<file path="config.mk">
export PLATFORM = asap7
export DESIGN_NAME = memory_arbiter
export DESIGN_NICKNAME = d
export VERILOG_FILES = /design/src/rtl/memory_arbiter.sv
export SDC_FILE = /design/constraint.sdc
export NUM_CORES = 1
export LEC_CHECK = 0
export ABC_CLOCK_PERIOD_IN_PS = 230
export BUFFER_PORTS_ARGS = -buffer_cell BUFx4_ASAP7_75t_R
export CORE_AREA = 1 1 11.7 11.9
export CORNER = BC
export CTS_CLUSTER_SIZE = 40
export DETAILED_ROUTE_END_ITERATION = 8
export DIE_AREA = 0 0 12.7 12.9
export PLACE_DENSITY_LB_ADDON = 0.12
export SYNTH_ARGS = -nofsm -noshare
export SYNTH_HDL_FRONTEND = slang
export SYNTH_SLANG_ARGS = --single-unit
</file>
<file path="constraint.sdc">
# times in ps, capacitances in fF
create_clock -name CLK -period 230 [get_ports CLK]
set_input_delay 46 -clock CLK [delete_from_list [all_inputs] [get_ports CLK]]
set_output_delay 46 -clock CLK [all_outputs]
set_load 2 [all_outputs]
</file>
<file path="src/rtl/memory_arbiter.sv">
// Arbitrates one icache and two dcache requesters onto a single RAM port.
// Define ARB_STATS_EN to add the per-requester completed-word counters.
module memory_arbiter #(
  parameter int WAIT_LIMIT = 4
) (
  input  logic        CLK,
  input  logic        RST,
  input  logic        iREN,
  input  logic [31:0] iaddr,
  output logic        iwait,
  output logic [31:0] iload,
  input  logic        dREN0,
  input  logic        dWEN0,
  input  logic [31:0] daddr0,
  input  logic [31:0] dstore0,
  output logic        dwait0,
  output logic [31:0] dload0,
  input  logic        dREN1,
  input  logic        dWEN1,
  input  logic [31:0] daddr1,
  input  logic [31:0] dstore1,
  output logic        dwait1,
  output logic [31:0] dload1,
  output logic        ramREN,
  output logic        ramWEN,
  output logic [31:0] ramaddr,
  output logic [31:0] ramstore,
  input  logic [31:0] ramload,
  input  logic [1:0]  ramstate
`ifdef ARB_STATS_EN
  ,
  output logic [31:0] icount,
  output logic [31:0] dcount0,
  output logic [31:0] dcount1
`endif
);

  typedef enum logic [1:0] {IDLE, GNT_I, GNT_D0, GNT_D1} state_t;

  localparam logic [1:0] RAM_ACCESS = 2'd2;
  localparam logic [2:0] LIMIT      = 3'(WAIT_LIMIT);

  state_t     state;
  state_t     next_state;
  logic       last_d;
  logic [2:0] icnt;
  logic       d0_req;
  logic       d1_req;
  logic       i_promoted;
  logic       ram_access;

  assign d0_req     = dREN0 | dWEN0;
  assign d1_req     = dREN1 | dWEN1;
  assign i_promoted = iREN & (icnt == LIMIT);
  assign ram_access = (ramstate == RAM_ACCESS);

  // State, round-robin pointer and icache starvation counter
  always_ff @(posedge CLK or posedge RST) begin
    if (RST) begin
      state  <= IDLE;
      last_d <= 1'b1;
      icnt   <= 3'd0;
    end else begin
      state <= next_state;
      if (state == GNT_D0 && next_state != GNT_D0) last_d <= 1'b0;
      if (state == GNT_D1 && next_state != GNT_D1) last_d <= 1'b1;
      if (state == IDLE) begin
        if (next_state == GNT_I)
          icnt <= 3'd0;
        else if ((next_state == GNT_D0 || next_state == GNT_D1) && iREN && icnt < LIMIT)
          icnt <= icnt + 3'd1;
      end
    end
  end

  always_comb begin
    next_state = state;
    case (state)
      IDLE: begin
        if (i_promoted)          next_state = GNT_I;
        else if (d0_req && d1_req) next_state = last_d ? GNT_D0 : GNT_D1;
        else if (d0_req)         next_state = GNT_D0;
        else if (d1_req)         next_state = GNT_D1;
        else if (iREN)           next_state = GNT_I;
      end
      // The icache gets exactly one word per grant so dcaches are not starved
      GNT_I:   if (!iREN || ram_access) next_state = IDLE;
      GNT_D0:  if (!d0_req) next_state = IDLE;
      GNT_D1:  if (!d1_req) next_state = IDLE;
      default: next_state = IDLE;
    endcase
  end

  always_comb begin
    ramREN   = 1'b0;
    ramWEN   = 1'b0;
    ramaddr  = 32'd0;
    ramstore = 32'd0;
    iwait    = 1'b1;
    dwait0   = 1'b1;
    dwait1   = 1'b1;
    iload    = 32'd0;
    dload0   = 32'd0;
    dload1   = 32'd0;
    case (state)
      GNT_I: begin
        ramREN  = iREN;
        ramaddr = iaddr;
        iload   = ramload;
        iwait   = ~ram_access;
      end
      GNT_D0: begin
        ramWEN   = dWEN0;
        ramREN   = dREN0 & ~dWEN0;
        ramaddr  = daddr0;
        ramstore = dstore0;
        dload0   = ramload;
        dwait0   = ~ram_access;
      end
      GNT_D1: begin
        ramWEN   = dWEN1;
        ramREN   = dREN1 & ~dWEN1;
        ramaddr  = daddr1;
        ramstore = dstore1;
        dload1   = ramload;
        dwait1   = ~ram_access;
      end
      default: begin
      end
    endcase
  end

`ifdef ARB_STATS_EN
  // A word completes on an ACCESS cycle while the grantee is actually enabled
  always_ff @(posedge CLK or posedge RST) begin
    if (RST) begin
      icount  <= 32'd0;
      dcount0 <= 32'd0;
      dcount1 <= 32'd0;
    end else if (ram_access && (ramREN || ramWEN)) begin
      if (state == GNT_I)  icount  <= icount + 32'd1;
      if (state == GNT_D0) dcount0 <= dcount0 + 32'd1;
      if (state == GNT_D1) dcount1 <= dcount1 + 32'd1;
    end
  end
`endif

endmodule
</file>
<file path="asap7_excerpts/config.mk">
# From asap7/config.mk (excerpt)
# The design's config.mk overrides what is set with ?=.
export DONT_USE_CELLS          = *x1p*_ASAP7* *xp*_ASAP7*
export DONT_USE_CELLS          += SDF* ICG*
export PLACE_DENSITY ?= 0.60
export MIN_ROUTING_LAYER       ?= M2
export MIN_CLK_ROUTING_LAYER   ?= M4
export MAX_ROUTING_LAYER       ?= M7
</file>
<file path="asap7_excerpts/tech.lef">
# From asap7/lef/asap7_tech_1x_201209.lef (excerpt)
LAYER M1
  TYPE ROUTING ;
  DIRECTION VERTICAL ;
  PITCH 0.036 ;
  WIDTH 0.018 ;
END M1
LAYER M2
  TYPE ROUTING ;
  DIRECTION HORIZONTAL ;
  WIDTH 0.018 ;
  PITCH 0.045 0.036 ;
END M2
LAYER M3
  TYPE ROUTING ;
  DIRECTION VERTICAL ;
  PITCH 0.036 ;
  WIDTH 0.018 ;
END M3
LAYER M4
  TYPE ROUTING ;
  DIRECTION HORIZONTAL ;
  PITCH 0.048 ;
  WIDTH 0.024 ;
END M4
LAYER M5
  TYPE ROUTING ;
  DIRECTION VERTICAL ;
  PITCH 0.048 ;
  WIDTH 0.024 ;
END M5
LAYER M6
  TYPE ROUTING ;
  DIRECTION HORIZONTAL ;
  PITCH 0.064 ;
  WIDTH 0.032 ;
END M6
LAYER M7
  TYPE ROUTING ;
  DIRECTION VERTICAL ;
  PITCH 0.064 ;
  WIDTH 0.032 ;
  TYPE ROUTING ;
  DIRECTION VERTICAL ;
END M7
# From asap7/lef/asap7sc7p5t_28_R_1x_220121a.lef (excerpt)
SITE asap7sc7p5t
  CLASS CORE ;
  SIZE 0.054 BY 0.270 ;
END asap7sc7p5t
</file>
<file path="asap7_excerpts/setRC.tcl">
# From asap7/setRC.tcl (excerpt)
# kohm/um and fF/um, for estimates until the routed wires are extracted.
set_layer_rc -layer M2 -resistance 4.62311E-02 -capacitance 1.84542E-01
set_layer_rc -layer M3 -resistance 3.63251E-02 -capacitance 1.53955E-01
set_layer_rc -layer M4 -resistance 2.03083E-02 -capacitance 1.89434E-01
set_layer_rc -layer M5 -resistance 1.93005E-02 -capacitance 1.71593E-01
set_layer_rc -layer M6 -resistance 1.18619E-02 -capacitance 1.76146E-01
set_layer_rc -layer M7 -resistance 1.25311E-02 -capacitance 1.47030E-01
set_wire_rc -signal -resistance 3.23151E-02 -capacitance 1.73323E-01
set_wire_rc -clock -resistance 5.13971E-02 -capacitance 1.44549E-01
</file>
<file path="asap7_excerpts/cells.lib">
/* Excerpt of the cell library that the flow read, with its values unchanged. It holds, for a
   selection of cell families, the type with the most total area after synthesis of run 1. Some
   cells of the worst setup path after layout of run 1 are included. Some of that path's arcs have
   their delay table, with only the index points near the path's slews and loads. Of an arc's
   conditions, only those that set its delay on the path are kept. The other tables are samples, cut
   to their first index points. Units and nominal conditions, the same in each file, are given once.
   Other cells, attributes and tables are omitted. */
/* asap7/lib/NLDM/asap7sc7p5t_AO_RVT_FF_nldm_211120.lib.gz */
library (asap7sc7p5t_AO_RVT_FF_nldm_211120) {
  delay_model : table_lookup;
  capacitive_load_unit (1,ff);
  leakage_power_unit : "1pW";
  time_unit : "1ps";
  voltage_unit : "1V";
  input_threshold_pct_fall : 50;
  input_threshold_pct_rise : 50;
  nom_temperature : 0;
  nom_voltage : 0.77;
  output_threshold_pct_fall : 50;
  output_threshold_pct_rise : 50;
  slew_lower_threshold_pct_fall : 10;
  slew_lower_threshold_pct_rise : 10;
  slew_upper_threshold_pct_fall : 90;
  slew_upper_threshold_pct_rise : 90;
  operating_conditions (PVT_0P77V_0C) {
    process : 1;
    temperature : 0;
    voltage : 0.77;
  }
  lu_table_template (delay_template_7x7_x1) {
    variable_1 : input_net_transition;
    variable_2 : total_output_net_capacitance;
  }
  cell (AO21x1_ASAP7_75t_R) {
    area : 0.08748;
    leakage_power () {
      value : 82.0151;
    }
    pin (Y) {
      direction : output;
      function : "(A1 * A2) + (B)";
    }
    pin (A1) {
      direction : input;
      capacitance : 0.620008;
    }
    pin (A2) {
      direction : input;
      capacitance : 0.634173;
    }
    pin (B) {
      direction : input;
      capacitance : 0.634463;
    }
  }
  cell (AO22x2_ASAP7_75t_R) {
    area : 0.1458;
    pin (Y) {
      direction : output;
      function : "(A1 * A2) + (B1 * B2)";
      timing () {
        related_pin : "B1";
        timing_sense : positive_unate;
        timing_type : combinational;
        when : "(!A1 * A2 * B2)";
        cell_fall (delay_template_7x7_x1) {
          index_1 ("40, 80");
          index_2 ("1.44, 2.88, 5.76");
          values ( \
            "28.9483, 31.5174, 35.7058", \
            "36.6608, 39.3609, 43.6813" \
          );
        }
      }
    }
    pin (A1) {
      direction : input;
      capacitance : 0.572704;
    }
    pin (A2) {
      direction : input;
      capacitance : 0.622443;
    }
    pin (B1) {
      direction : input;
      capacitance : 0.609381;
    }
    pin (B2) {
      direction : input;
      capacitance : 0.648766;
    }
  }
}
/* asap7/lib/NLDM/asap7sc7p5t_INVBUF_RVT_FF_nldm_220122.lib.gz */
library (asap7sc7p5t_INVBUF_RVT_FF_nldm_211120) {
  lu_table_template (delay_template_7x7_x1) {
    variable_1 : input_net_transition;
    variable_2 : total_output_net_capacitance;
  }
  cell (BUFx2_ASAP7_75t_R) {
    area : 0.0729;
    leakage_power () {
      value : 86.9786;
    }
    pin (Y) {
      direction : output;
      function : "A";
    }
    pin (A) {
      direction : input;
      capacitance : 0.577042;
    }
  }
  cell (BUFx6f_ASAP7_75t_R) {
    area : 0.1458;
    pin (Y) {
      direction : output;
      function : "A";
      timing () {
        related_pin : "A";
        timing_sense : positive_unate;
        timing_type : combinational;
        cell_rise (delay_template_7x7_x1) {
          index_1 ("5, 10, 20");
          index_2 ("5.76, 11.52");
          values ( \
            "12.8783, 15.8158", \
            "14.4453, 17.3573", \
            "17.0001, 19.9247" \
          );
        }
      }
    }
    pin (A) {
      direction : input;
      capacitance : 1.33316;
    }
  }
  cell (INVx5_ASAP7_75t_R) {
    area : 0.10206;
    pin (Y) {
      direction : output;
      function : "!A";
      timing () {
        related_pin : "A";
        timing_sense : negative_unate;
        timing_type : combinational;
        cell_fall (delay_template_7x7_x1) {
          index_1 ("5, 10, 20, 40");
          index_2 ("11.52, 23.04, 46.08");
          values ( \
            "8.4638, 13.9009, 24.7266", \
            "9.98421, 15.3838, 26.2442", \
            "12.7441, 18.609, 29.4191", \
            "16.4159, 24.1455, 35.9509" \
          );
        }
      }
    }
    pin (A) {
      direction : input;
      capacitance : 3.22842;
    }
  }
}
/* asap7/lib/NLDM/asap7sc7p5t_OA_RVT_FF_nldm_211120.lib.gz */
library (asap7sc7p5t_OA_RVT_FF_nldm_211120) {
  cell (OAI21x1_ASAP7_75t_R) {
    area : 0.11664;
    leakage_power () {
      value : 91.5746;
    }
    pin (Y) {
      direction : output;
      function : "(!A1 * !A2) + (!B)";
    }
    pin (A1) {
      direction : input;
      capacitance : 1.23921;
    }
    pin (A2) {
      direction : input;
      capacitance : 1.07892;
    }
    pin (B) {
      direction : input;
      capacitance : 1.37889;
    }
  }
}
/* asap7/lib/NLDM/asap7sc7p5t_SIMPLE_RVT_FF_nldm_211120.lib.gz */
library (asap7sc7p5t_SIMPLE_RVT_FF_nldm_250407) {
  power_lut_template (power_template_7x7) {
    variable_1 : input_transition_time;
    variable_2 : total_output_net_capacitance;
  }
  cell (AND2x2_ASAP7_75t_R) {
    area : 0.08748;
    cell_leakage_power : 91.3895;
    leakage_power () {
      value : 91.3895;
    }
    pin (Y) {
      direction : output;
      function : "(A * B)";
      internal_power () {
        related_pin : "B";
        rise_power (power_template_7x7) {
          index_1 ("5, 10, 20");
          index_2 ("1.44, 2.88, 5.76");
          values ( \
            "0.577474, 0.596758, 0.615319", \
            "0.568742, 0.585598, 0.606037", \
            "0.557753, 0.568179, 0.590072" \
          );
        }
      }
    }
    pin (A) {
      direction : input;
      capacitance : 0.565527;
    }
    pin (B) {
      direction : input;
      capacitance : 0.577011;
    }
  }
}
/* asap7/lib/NLDM/asap7sc7p5t_SEQ_RVT_FF_nldm_220123.lib */
library (asap7sc7p5t_SEQ_RVT_FF_nldm_220123) {
  lu_table_template (delay_template_7x7) {
    variable_1 : input_net_transition;
    variable_2 : total_output_net_capacitance;
  }
  cell (DFFASRHQNx1_ASAP7_75t_R) {
    area : 0.37908;
    leakage_power () {
      value : 190.671;
    }
    pin (QN) {
      direction : output;
      function : "IQN";
      timing () {
        related_pin : "CLK";
        timing_sense : non_unate;
        timing_type : rising_edge;
        cell_rise (delay_template_7x7) {
          index_1 ("5, 10");
          index_2 ("0.72, 1.44, 2.88");
          values ( \
            "36.9439, 40.4758, 46.3054", \
            "38.459, 42.001, 47.8334" \
          );
        }
      }
    }
    pin (CLK) {
      direction : input;
      capacitance : 0.503152;
    }
    pin (D) {
      direction : input;
      capacitance : 0.623429;
    }
    pin (RESETN) {
      direction : input;
      capacitance : 0.802909;
    }
    pin (SETN) {
      direction : input;
      capacitance : 1.16446;
    }
    ff (IQN,IQNN) {
      clear : "!SETN";
      clocked_on : "CLK";
      next_state : "!D";
      preset : "!RESETN";
    }
  }
}
</file>
Word-level counts from Yosys, hierarchy flattened. Cells that the tools add are included.

Register bits: 6. Latch bits: 0. RAM bits: 0. ROM bits: 0. Input port bits: 201. Output and inout port bits: 165. Word-level logic and storage cells: 59. Memories: 0.

Add/subtract/negate cells: 1. Multiply operators: 0. Divide/modulo/power cells: 0. Magnitude comparators: 1. Equal/unequal tests: 10. Shift-type cells: 0. Multiplexer cells: 24. Bitwise gates (word level): 8. Reduce and logical (&&, ||, !) cells: 12.

Operators by type and width (number): 2-to-1 mux 32 bit (3); case mux 32 bit (3 select lines) (1); case mux 32 bit (2 select lines) (1); 2-to-1 mux 2 bit (8); equality test 2 bit (second input constant) (5); case mux 2 bit (4 select lines) (1); 2-to-1 mux 1 bit (6); 2-to-1 mux 3 bit (2); logical AND 1 bit (5); equality test 2 x 1 -> 1 bit (second input constant) (2); != test 2 bit (second input constant) (2); nonzero test 2 bit (2); adder 3 x 1 -> 3 bit (second input constant) (1); bitwise AND 1 bit (3); equality test 3 bit (second input constant) (1); less-than comparator 3 bit (second input constant) (1); NOT 1 bit (3); case mux 1 bit (3 select lines) (1); zero test 2 bit (1); logical OR 1 bit (2); bitwise OR 1 bit (2); case mux 1 bit (2 select lines) (1); AND reduction 2 bit (1); zero test 1 bit (1).

Logic depth before layout (Yosys ltp). Gate-level depths: netlist of run 1.

Word-level depth: 12. Mapped depth: 7. Mapped depth without buffers: 5.

Worst setup path before layout of run 1. No wires, ideal clock.

Path kind: reg-to-output. Start point: register state[1]. End point: output ramaddr[18]. Data arrival time: 149.5 ps. Required time: 184.0 ps. Setup slack: 34.5 ps. Cell stages (with the launch flop): 7. Buffers on the path: 3. Cells stage by stage: DFFASRHQNx1 -> BUFx4f -> BUFx3 -> BUFx2 -> AND2x2 -> AO21x1 -> AO22x1.

Longest elaborated chain between the ends: 2. Elaborated cells between the ends (all ways): 4. Classes of those cells: eq/ne: 3; mux: 1.

Ends and longest elaborated chain: from (decl) (RTL line 43) `state_t state;`; from (signal assigned) (RTL line 64) `state <= next_state;`; equality test 2 bit / equality test 2 x 1 -> 1 bit (equally long branches) (RTL line 105) `case (state)`; case mux 32 bit (3 select lines) (*) (RTL line 105); to (decl) (RTL line 26) `output logic [31:0] ramaddr,`.

Mark *: on every way between the ends. The rest lies on a longest branch, timed or not.

Worst setup path after layout of run 1.
Start point: register state[1]. End point: output ramREN.

Longest elaborated chain between the ends: 2. Elaborated cells between the ends (all ways): 4. Classes of those cells: eq/ne: 3; mux: 1.

Ends and longest elaborated chain: equality test 2 bit / equality test 2 x 1 -> 1 bit (equally long branches) (RTL line 105); case mux 1 bit (3 select lines) (*) (RTL line 105); to (decl) (RTL line 24) `output logic ramREN,`.

Marks and branches as above.

Use of the excerpt's cells after synthesis of run 1.
Cells by type: AND2x2 (number 133, area of all instances 11.635 um2); AO21x1 (number 66, area of all instances 5.774 um2); BUFx2 (number 39, area of all instances 2.843 um2); DFFASRHQNx1 (number 6, area of all instances 2.274 um2); OAI21x1 (number 6, area of all instances 0.700 um2); BUFx6f (number 3, area of all instances 0.437 um2); other types (21) (number 141, area of all instances 14.070 um2); total (number 394, area of all instances 37.733 um2).

Worst setup path after layout of run 1, arc by arc. Extracted parasitics: loads include the wires, and delays are computed at the effective capacitance, not at the whole load.

Path kind: reg-to-output. Clock arrival at the launching flip-flop: 33.1 ps.

Arcs: DFFASRHQNx1 (pins CLK -> QN, edges rise -> rise, input wire delay 0.0 ps, input transition 7.9 ps, fanout 1, load 1.36 fF, cell delay 40.9 ps); BUFx6f (pins A -> Y, edges rise -> rise, input wire delay 0.1 ps, input transition 17.7 ps, fanout 5, load 10.67 fF, cell delay 18.3 ps); INVx5 (pins A -> Y, edges rise -> fall, input wire delay 1.2 ps, input transition 15.7 ps, fanout 6, load 12.59 fF, cell delay 11.8 ps); BUFx16f (pins A -> Y, edges fall -> fall, input wire delay 0.5 ps, input transition 16.9 ps, fanout 34, load 25.95 fF, cell delay 18.6 ps); AO22x2 (pins B1 -> Y, edges fall -> fall, input wire delay 13.2 ps, input transition 43.5 ps, fanout 1, load 0.61 fF, cell delay 28.1 ps); BUFx4 (pins A -> Y, edges fall -> fall, input wire delay 0.0 ps, input transition 7.2 ps, fanout 1, load 2.48 fF, cell delay 19.1 ps).

Data arrival time: 185.5 ps. Required time: 184.0 ps. Setup slack: -1.5 ps.

==> results of run 1 <==
final cells by class:
class	count	area, sq um	share of cell area (%)
Tap cell	80	2.333	2.921
Timing Repair Buffer	394	42.31	52.99
Tie cell	6	0.2624	0.3286
Multi-Input combinational cell	333	31.78	39.80
Sequential cell	6	2.274	2.848
Clock buffer	3	0.3062	0.3834
Inverter	10	0.5832	0.7303
kinds of logic (layout without fill, tap and decap cells):
logic type / Yosys count / after routing / share of synthesized area (%)
AO/OA/AOI/OAI: 116 / 116 / 32.81
buffers and inverters: 55 / 407 / 10.74
other: 1 / 6 / 0.1159
flip-flops: 6 / 6 / 6.028
AND/OR/NAND/NOR: 216 / 217 / 50.31
final timing paths:
kind	from	to	cells after the start
setup / recovery	state[1]$_DFF_PP0_	ramREN	5
hold / removal	RST	icnt[2]$_DFFE_PP0P_	2
setup reg to reg	state[1]$_DFF_PP0_	icnt[2]$_DFFE_PP0P_	8
hold reg to reg	last_d$_DFFE_PP1P_	last_d$_DFFE_PP1P_	1
max in group asynchronous	RST	last_d$_DFFE_PP1P_	2
min in group CLK	last_d$_DFFE_PP1P_	last_d$_DFFE_PP1P_	1
sequential cells by signal (all words and copies together), names as in the netlist:
signal and count:
last_d 1, icnt 3, state 2
where the power goes:
group / leakage [nW] / internal [mW] / switching [mW]
Combinational: 61.1 / 1.10 / 0.737
Sequential: 0.747 / 0.0493 / 0.00731
Clock: 0.228 / 0.0309 / 0.0128
Total: 62.1 / 1.18 / 0.757
synth_stat cells (2+ instances only):
master | count | area [sq um]
NOR2x1 | 5 | 0.4374
AND4x1 | 3 | 0.3062
AO21x1 | 66 | 5.774
BUFx2 | 39 | 2.843
DFFASRHQNx1 | 6 | 2.274
OR2x2 | 3 | 0.2624
AO22x1 | 33 | 4.330
INVx1 | 8 | 0.3499
AO32x1 | 2 | 0.2333
BUFx3 | 2 | 0.1750
AND3x1 | 66 | 5.774
OR3x1 | 3 | 0.2624
OAI21x1 | 6 | 0.6998
BUFx6f | 3 | 0.4374
OA21x2 | 4 | 0.4082
AND2x2 | 133 | 11.63
OA31x2 | 2 | 0.4374
stage by stage:
stage	utilization [%]	worst slack [ps]	cells
floorplan	-	34.46	399
CTS	67.34	-1.719	825
finish	69.51	-1.516	832
global placement	65.90	11.87	815
global route	69.51	-3.210	832
detailed placement	65.90	8.071	815
repair_timing:
item,in CTS,in global routing
gates resized for setup,12,44
setup buffers,6,0
pin swaps,0,2
endpoints found under the setup margin,119,125
cloned,1,7
per-layer routing:
| layer | up-vias | wire, um | global-route usage [%] |
|---|---|---|---|
| M7 | - | 0 | 0 |
| M6 | 0 | 0 | 0 |
| M5 | 0 | 180 | 6.310 |
| M4 | 211 | 315 | 9.067 |
| M3 | 515 | 831 | 24.61 |
| M2 | 2562 | 597 | 24.36 |
| M1 | 2072 | - | - |
==> results.py, run 1 <==
metrics = {
    "status": {
        "status": "finished with violations",
        "violations": "setup timing",
    },
    "power_and_ir_drop": {
        "p_leak_nw": 62.09,
        "power_density_nw_per_um2": 24300,
        "total_power_mw": 1.941,
        "ir_worst_vdd_mv": 11.37,
    },
    "global_route": {
        "grtUsageTotal_pct": 13.02,
        "grt_first_pass_wirelength_mm": 2.773,
        "gr-total-overflow": 0,
        "grt_max_degree": 69,
        "grt_pass1_vias": 5198,
    },
    "sta": {
        "grt_setup_unrepaired": "yes",
        "final.setup.worst_slack_ps": -1.516,
        "period_needed_ps": 231.5,
        "slew_violations": 0,
        "max_slew.worst_pin.slew_ps": 45.23,
        "timing.hold.ws_ps": 24.49,
        "finClkSkew_ps": 0.6417,
        "finalSetupTns_ps": -1.760,
        "slew-limit-headroom_pct": 85.86,
        "setup_viol": 2,
        "hold_viol": 0,
        "timing.final.crit_share_pct": 100.7,
        "clock.fmax_ghz": 4.319,
    },
    "hold_path": {
        "hp-class": "in -> async",
    },
    "drt": {
        "drtPass1Iterations": 3,
        "drc": 0,
        "wirelength_mm": 1.924,
        "wl_per_cell_um": 2.313,
        "ant_nets": 0,
        "initialDrtViolationCount": 99,
        "viasPerCell": 6.442,
        "dr_total_vias": 5360,
    },
    "floorplanning": {
        "core_sq_um": 114.9,
        "die_w_um": 12.70,
        "rows": 40,
        "fp.dieH_um": 12.90,
        "ios": 366,
        "dieArea_sq_um": 163.8,
        "start_util_pct": 32.84,
    },
    "clock_tree": {
        "cts-buffers-inserted": 3,
        "clk_pin_slew_ps": 8,
        "root_buffer": "BUFx4",
        "clk_latency_ps": 33,
        "cts_hold_buf": 0,
        "htree_levels": 1,
        "cts_tree": "built",
        "clockBufferDepth": 2,
        "clock_sinks": 6,
    },
    "flow_run": {
        "drv_cap": 0,
    },
    "logic_synthesis": {
        "ys_seq_area_share_pct": 6.028,
        "syn_inst": 394,
        "synth_area_sq_um": 37.73,
        "synthArstFlopShare_pct": 100.0,
        "synth_warnings": 1,
        "ys_dominant_reg_cell": "DFFASRHQNx1",
        "yosysUniqueCellTypes": 27,
        "avgSynthCellArea_sq_um": 0.09577,
        "ys_ff_latch": 6,
    },
    "layout": {
        "layout_commonest_cell": "BUFx4",
        "final_area_sq_um": 79.85,
        "final_cell_mix": "BUFx4, AND2x2, AO21x1, AND3x1, AO22x1",
        "final_net_count": 955,
        "antenna_cells": 0,
        "fill_cells": 683,
        "drive_above_1_share_pct": 72.87,
        "syn_to_final_growth_pct": 111.6,
    },
    "placed_design": {
        "io_buffer_count": 365,
        "dpl.hpwl_mm": 1.615,
        "gp_congestion": 0.6139,
        "place_area_sq_um": 75.71,
    },
    "worst_setup_path": {
        "cp.arrival_ps": 186,
        "critPathTopFamily": "buffers and inverters",
        "end_kind": "output port",
        "cp_slowest_cell": "DFFASRHQNx1",
        "crit_chain": "BUFx6f, INVx5, BUFx16f, AO22x2, BUFx4",
        "critPathRequiredTime_ps": 184,
        "slowest_delay_ps": 41,
        "worstSetupPathType": "reg -> out",
        "r2r_slack_ps": 27,
        "start_kind": "register",
        "worstPathMaxFanout": 34,
        "crit_buf_inv": 4,
    },
}
No activity file was read; power rests on OpenSTA's default activity.
==> run 2, diff against run 1 <==
--- a/config.mk
+++ b/config.mk
@@ -13,6 +13,7 @@
 export DETAILED_ROUTE_END_ITERATION = 8
 export DIE_AREA = 0 0 12.7 12.9
 export PLACE_DENSITY_LB_ADDON = 0.12
+export REMOVE_ABC_BUFFERS = 1
 export SYNTH_ARGS = -nofsm -noshare
 export SYNTH_HDL_FRONTEND = slang
 export SYNTH_SLANG_ARGS = --single-unit
==> results.py, run 2 (synthesis results as in run 1) <==
metrics = {
    "worst_setup_path": {
        "worstPathMaxFanout": 32,
        "start_kind": "register",
        "critPathRequiredTime_ps": 184,
        "worstSetupPathType": "reg -> out",
        "end_kind": "output port",
        "cp.arrival_ps": 187,
    },
    "power_and_ir_drop": {
        "power_frac_comb_pct": 95.0,
        "ir_worst_vdd_mv": 11.53,
        "power.switching_mw": 0.7866,
        "p_clk_share_pct": 2.2,
        "power_density_nw_per_um2": 24830,
        "p_leak_nw": 63.90,
        "seqPwrFrac_pct": 2.8,
        "internal_power_mw": 1.227,
        "swShare_pct": 39.07,
        "total_power_mw": 2.013,
    },
    "layout": {
        "fill_cells": 636,
        "reg.largest.list": "icnt: 3 flops, state: 2 flops, last_d: 1 flops",
        "utilization_pct": 70.58,
        "final_net_count": 960,
        "largest_reg_flops": 3,
        "regMostFlops": "icnt",
        "final_cell_mix": "BUFx4, AND2x2, AO21x1, AND3x1, AO22x1",
        "antenna_cells": 0,
        "syn_to_final_growth_pct": 114.9,
        "layout_commonest_cell": "BUFx4",
        "drive_above_1_share_pct": 73.05,
    },
    "status": {
        "status": "finished with violations",
        "violations": "setup timing",
    },
    "placed_design": {
        "io_buffer_count": 365,
        "gp_congestion": 0.6149,
        "dpl.hpwl_mm": 1.724,
    },
    "global_route": {
        "grt_pass1_vias": 5334,
        "grt_first_pass_wirelength_mm": 2.979,
        "gr-total-overflow": 0,
        "grt_max_degree": 54,
        "grtUsageTotal_pct": 14.42,
    },
    "floorplanning": {
        "core_sq_um": 114.9,
        "ios": 366,
        "rows": 40,
        "start_util_pct": 32.84,
        "dieArea_sq_um": 163.8,
        "fp.dieH_um": 12.90,
        "die_w_um": 12.70,
    },
    "clock_tree": {
        "cts_tree": "built",
        "clk_latency_ps": 33,
        "cts-buffers-inserted": 3,
        "htree_levels": 1,
        "root_buffer": "BUFx4",
        "clockBufferDepth": 2,
        "clk_pin_slew_ps": 8,
        "clock_sinks": 6,
    },
    "drt": {
        "wl_per_cell_um": 2.516,
        "wirelength_mm": 2.106,
        "drc": 0,
        "viasPerCell": 6.553,
        "dr_total_vias": 5485,
        "drtPass1Iterations": 4,
        "ant_nets": 0,
        "initialDrtViolationCount": 70,
    },
    "sta": {
        "timing.final.crit_share_pct": 101.3,
        "grt_setup_unrepaired": "yes",
        "finalSetupTns_ps": -48.06,
        "clock.fmax_ghz": 4.291,
        "slew-limit-headroom_pct": 84.37,
        "hold_viol": 0,
        "period_needed_ps": 233.0,
        "final.setup.worst_slack_ps": -3.037,
        "setup_viol": 40,
        "finClkSkew_ps": 0.6824,
        "max_slew.worst_pin.slew_ps": 50.00,
        "timing.hold.ws_ps": 23.49,
        "slew_violations": 0,
    },
    "hold_path": {
        "hp-class": "in -> async",
    },
    "flow_run": {
        "drv_cap": 0,
    },
}
==> run 2: changes by cell type in the layout (fill, tap and decap cells not counted), sizes merged <==
| cell | delta |
|---|---|
| BUF | +6 |
| AND2 | -1 |
==> run 2: cell type report <==
| type | count | area [sq um] | area share [%] |
|---|---|---|---|
| clock buffer | 3 | 0.3062 | 0.3776 |
| inverter | 10 | 0.5395 | 0.6652 |
| multi-input combinational | 332 | 32.46 | 40.02 |
| sequential | 6 | 2.274 | 2.805 |
| tap | 80 | 2.333 | 2.877 |
| tie | 6 | 0.2624 | 0.3236 |
| timing repair buffer | 400 | 42.92 | 52.93 |
==> run 2: power groups by stage <==
stage | Combinational (mW) | Clock [mW] | Sequential (mW)
after detailed placement | 1.69 | 0 | 0.0620
after global routing | 1.98 | 0.0461 | 0.0578
after global placement | 1.69 | 0 | 0.0616
after CTS | 1.80 | 0.0440 | 0.0570
final | 1.91 | 0.0439 | 0.0571
after floorplan | 0.867 | 0 | 0.123
==> run 2: worst paths after layout <==
| kind | start | endpoint | slack (ps) | cells past startpoint |
|---|---|---|---|---|
| max in group asynchronous | RST | last_d$_DFFE_PP1P_ | 184 | 2 |
| hold reg to reg | last_d$_DFFE_PP1P_ | last_d$_DFFE_PP1P_ | 40 | 1 |
| setup / recovery | state[0]$_DFF_PP0_ | ramaddr[7] | -3 | 5 |
| hold / removal | RST | icnt[2]$_DFFE_PP0P_ | 23 | 2 |
| setup reg to reg | state[0]$_DFF_PP0_ | icnt[2]$_DFFE_PP0P_ | 25 | 9 |
| min in group CLK | last_d$_DFFE_PP1P_ | last_d$_DFFE_PP1P_ | 40 | 1 |
==> run 2: repair_timing <==
| item | in CTS | in global routing |
|---|---|---|
| setup buffers | 7 | 3 |
| hold buffers | 0 | 0 |
| setup endpoints to repair | 111 | 113 |
| endpoints found under the hold margin | 0 | 0 |
| pin swaps | 0 | 13 |
| cloned | 4 | 5 |
| resized for setup | 28 | 57 |
==> run 2: worst max-delay path, stage by stage, from the launching register on <==
cell,delay [ps]
DFFASRHQNx1,44
BUFx6f,22
BUFx12f,16
AND2x6,22
AO22x1,23
BUFx4,19
==> run 2: through the flow <==
stage	cells	worst slack (ps)	area, sq um
2_1_floorplan	354	-215.0	34.38
3_3_place_gp	815	20.54	75.77
3_5_place_dp	815	18.91	75.77
4_1_cts	829	-2.360	78.29
5_1_grt	837	-7.594	81.09
6_report	837	-3.037	81.09
==> run 2: metal layers <==
layer  GRT usage, %  vias to the layer above  routed length, um
M1                -                     2081                  -
M2            25.73                     2633                600
M3            27.99                      585                908
M4            11.47                      186                416
M5            5.931                        0                181
M6                0                        0                  0
M7                0                        -                  0
==> run 3, diff against run 2 <==
--- a/config.mk
+++ b/config.mk
@@ -5,14 +5,15 @@
 export SDC_FILE = /design/constraint.sdc
 export NUM_CORES = 1
 export LEC_CHECK = 0
-export ABC_CLOCK_PERIOD_IN_PS = 230
+export ABC_CLOCK_PERIOD_IN_PS = 300
 export BUFFER_PORTS_ARGS = -buffer_cell BUFx4_ASAP7_75t_R
-export CORE_AREA = 1 1 11.7 11.9
+export CORE_AREA = 1 1 11.6 11.8
 export CORNER = BC
 export CTS_CLUSTER_SIZE = 40
 export DETAILED_ROUTE_END_ITERATION = 8
-export DIE_AREA = 0 0 12.7 12.9
+export DIE_AREA = 0 0 12.6 12.8
 export PLACE_DENSITY_LB_ADDON = 0.12
+export RECOVER_POWER = 50
 export REMOVE_ABC_BUFFERS = 1
 export SYNTH_ARGS = -nofsm -noshare
 export SYNTH_HDL_FRONTEND = slang
==> constraint.sdc (replaced) <==
# times in ps, capacitances in fF
create_clock -name CLK -period 300 [get_ports CLK]
set_input_delay 60 -clock CLK [delete_from_list [all_inputs] [get_ports CLK]]
set_output_delay 60 -clock CLK [all_outputs]
set_load 2 [all_outputs]
==> results.py, run 3 (synthesis results as in run 1) <==
metrics = {
    "sta": {
        "hold_viol": 0,
        "slew-limit-headroom_pct": 79.32,
        "slew_violations": 0,
        "finalSetupTns_ps": 0,
        "timing.final.crit_share_pct": 93.45,
        "clock.fmax_ghz": 3.567,
        "setup_viol": 0,
        "max_slew.worst_pin.slew_ps": 66.18,
        "period_needed_ps": 280.4,
        "grt_setup_unrepaired": "no",
        "finClkSkew_ps": 0.9308,
    },
    "power_and_ir_drop": {
        "p_leak_nw": 55.56,
        "ir_worst_vdd_mv": 7.836,
        "power_density_nw_per_um2": 17890,
    },
    "hold_path": {
        "whs_path_depth": 1,
        "whs_endpoint": "last_d$_DFFE_PP1P_",
        "min_from": "last_d$_DFFE_PP1P_",
        "hp-class": "reg -> reg",
    },
    "worst_setup_path": {
        "r2r_cells": 6,
        "worstPathMaxFanout": 23,
        "r2r_end": "icnt[1]$_DFFE_PP0P_",
        "worstSetupPathType": "reg -> out",
        "r2r_slack_ps": 62,
        "start_kind": "register",
        "cp.arrival_ps": 220,
        "end_kind": "output port",
        "critPathRequiredTime_ps": 240,
        "reg2reg_from": "state[1]$_DFF_PP0_",
    },
    "layout": {
        "final_area_sq_um": 75.51,
        "largest_reg_flops": 3,
        "reg.largest.list": "icnt: 3 flops, state: 2 flops, last_d: 1 flops",
        "syn_to_final_growth_pct": 100.1,
        "final_cell_mix": "BUFx4, AND2x2, AO21x1, AND3x1, AO22x1",
        "final_net_count": 939,
        "antenna_cells": 0,
        "layout_commonest_cell": "BUFx4",
        "drive_above_1_share_pct": 71.88,
        "regMostFlops": "icnt",
    },
    "drt": {
        "viasPerCell": 6.517,
        "dr_total_vias": 5305,
        "ant_nets": 0,
        "drc": 0,
        "drtPass1Iterations": 4,
        "initialDrtViolationCount": 88,
        "wirelength_mm": 1.999,
        "wl_per_cell_um": 2.456,
    },
    "status": {
        "status": "finished, final reports clean",
    },
    "clock_tree": {
        "cts_resized": 0,
        "htree_levels": 1,
        "clockBufferDepth": 2,
        "cts_tree": "built",
        "clk_latency_ps": 26,
        "root_buffer": "BUFx2",
        "cts-buffers-inserted": 3,
        "cts_hold_buf": 0,
        "clock_sinks": 6,
        "cts_setup_buffers": 0,
        "clk_pin_slew_ps": 9,
    },
    "placed_design": {
        "io_buffer_count": 365,
        "dpl.hpwl_mm": 1.722,
        "gp_congestion": 0.6162,
        "place_area_sq_um": 75.36,
    },
    "global_route": {
        "grt_first_pass_wirelength_mm": 2.889,
        "grt_use_m4_pct": 10.49,
        "grt_max_degree": 60,
        "grt-busiest-layer": "M3",
        "grt_pass1_vias": 5076,
        "gr-total-overflow": 0,
        "m3_usage_pct": 26.66,
        "grtUsageTotal_pct": 14.11,
        "use_m2_pct": 26.43,
    },
    "floorplanning": {
        "core_sq_um": 110.9,
        "ios": 366,
        "die_w_um": 12.60,
        "dieArea_sq_um": 161.3,
        "start_util_pct": 34.03,
        "rows": 39,
        "fp.dieH_um": 12.80,
    },
    "flow_run": {
        "drv_cap": 0,
    },
}
==> run 3: changes by cell type in the layout (fill, tap and decap cells not counted), sizes merged <==
cell	before	now
BUF	403	382
==> run 3: power by group <==
part | switching (mW) | internal [mW] | total, mW
combinational | 0.534 | 0.744 | 1.28
sequential | 0.0112 | 0.0378 | 0.0490
clock | 0.0104 | 0.0133 | 0.0237
==> run 3: worst max-delay path by stage <==
stage	to	from	slack, ps	cells past startpoint
floorplan	ramaddr[0]	state[1]$_DFF_PP0_	-149	3
global placement	ramstore[30]	state[0]$_DFF_PP0_	59	5
detailed placement	ramstore[22]	state[0]$_DFF_PP0_	59	5
CTS	ramstore[22]	state[0]$_DFF_PP0_	30	5
global route	ramstore[30]	state[0]$_DFF_PP0_	11	5
finish	ramstore[30]	state[0]$_DFF_PP0_	20	5
==> run 3: layout make-up <==
cell class,count,area [sq um]
fillers,630,35.37
flip-flops and latches,6,2.274
repair buffers,379,38.64
multi-input cells,332,31.36
tie cells,6,0.2624
inverters,10,0.4811
clock buffers,3,0.2187
well taps,78,2.274
==> run 3: metal layers <==
| metal | wire [um] | vias to the layer above |
|---|---|---|
| M1 | - | 2039 |
| M2 | 596 | 2550 |
| M3 | 847 | 539 |
| M4 | 387 | 177 |
| M5 | 168 | 0 |
| M6 | 0 | 0 |
| M7 | 0 | - |
==> run 3: critical path, stage by stage (launching register included) <==
cell and delay [ps]:
DFFASRHQNx1 64, INVx3 26, BUFx2 41, AO21x1 25, AND2x2 14, BUFx4 19
==> run 3: per-stage QoR <==
stage	util (%)	setup WS, ps	hold slack (ps)	total power [mW]	cells
6_report	68.10	19.64	39.05	1.351	814
5_1_grt	68.10	11.44	39.77	1.397	814
4_1_cts	68.17	29.61	39.36	1.360	814
3_5_place_dp	67.97	58.83	38.96	1.334	811
3_3_place_gp	67.97	59.25	39.24	1.326	811
2_1_floorplan	-	-149.2	37.08	0.7589	354
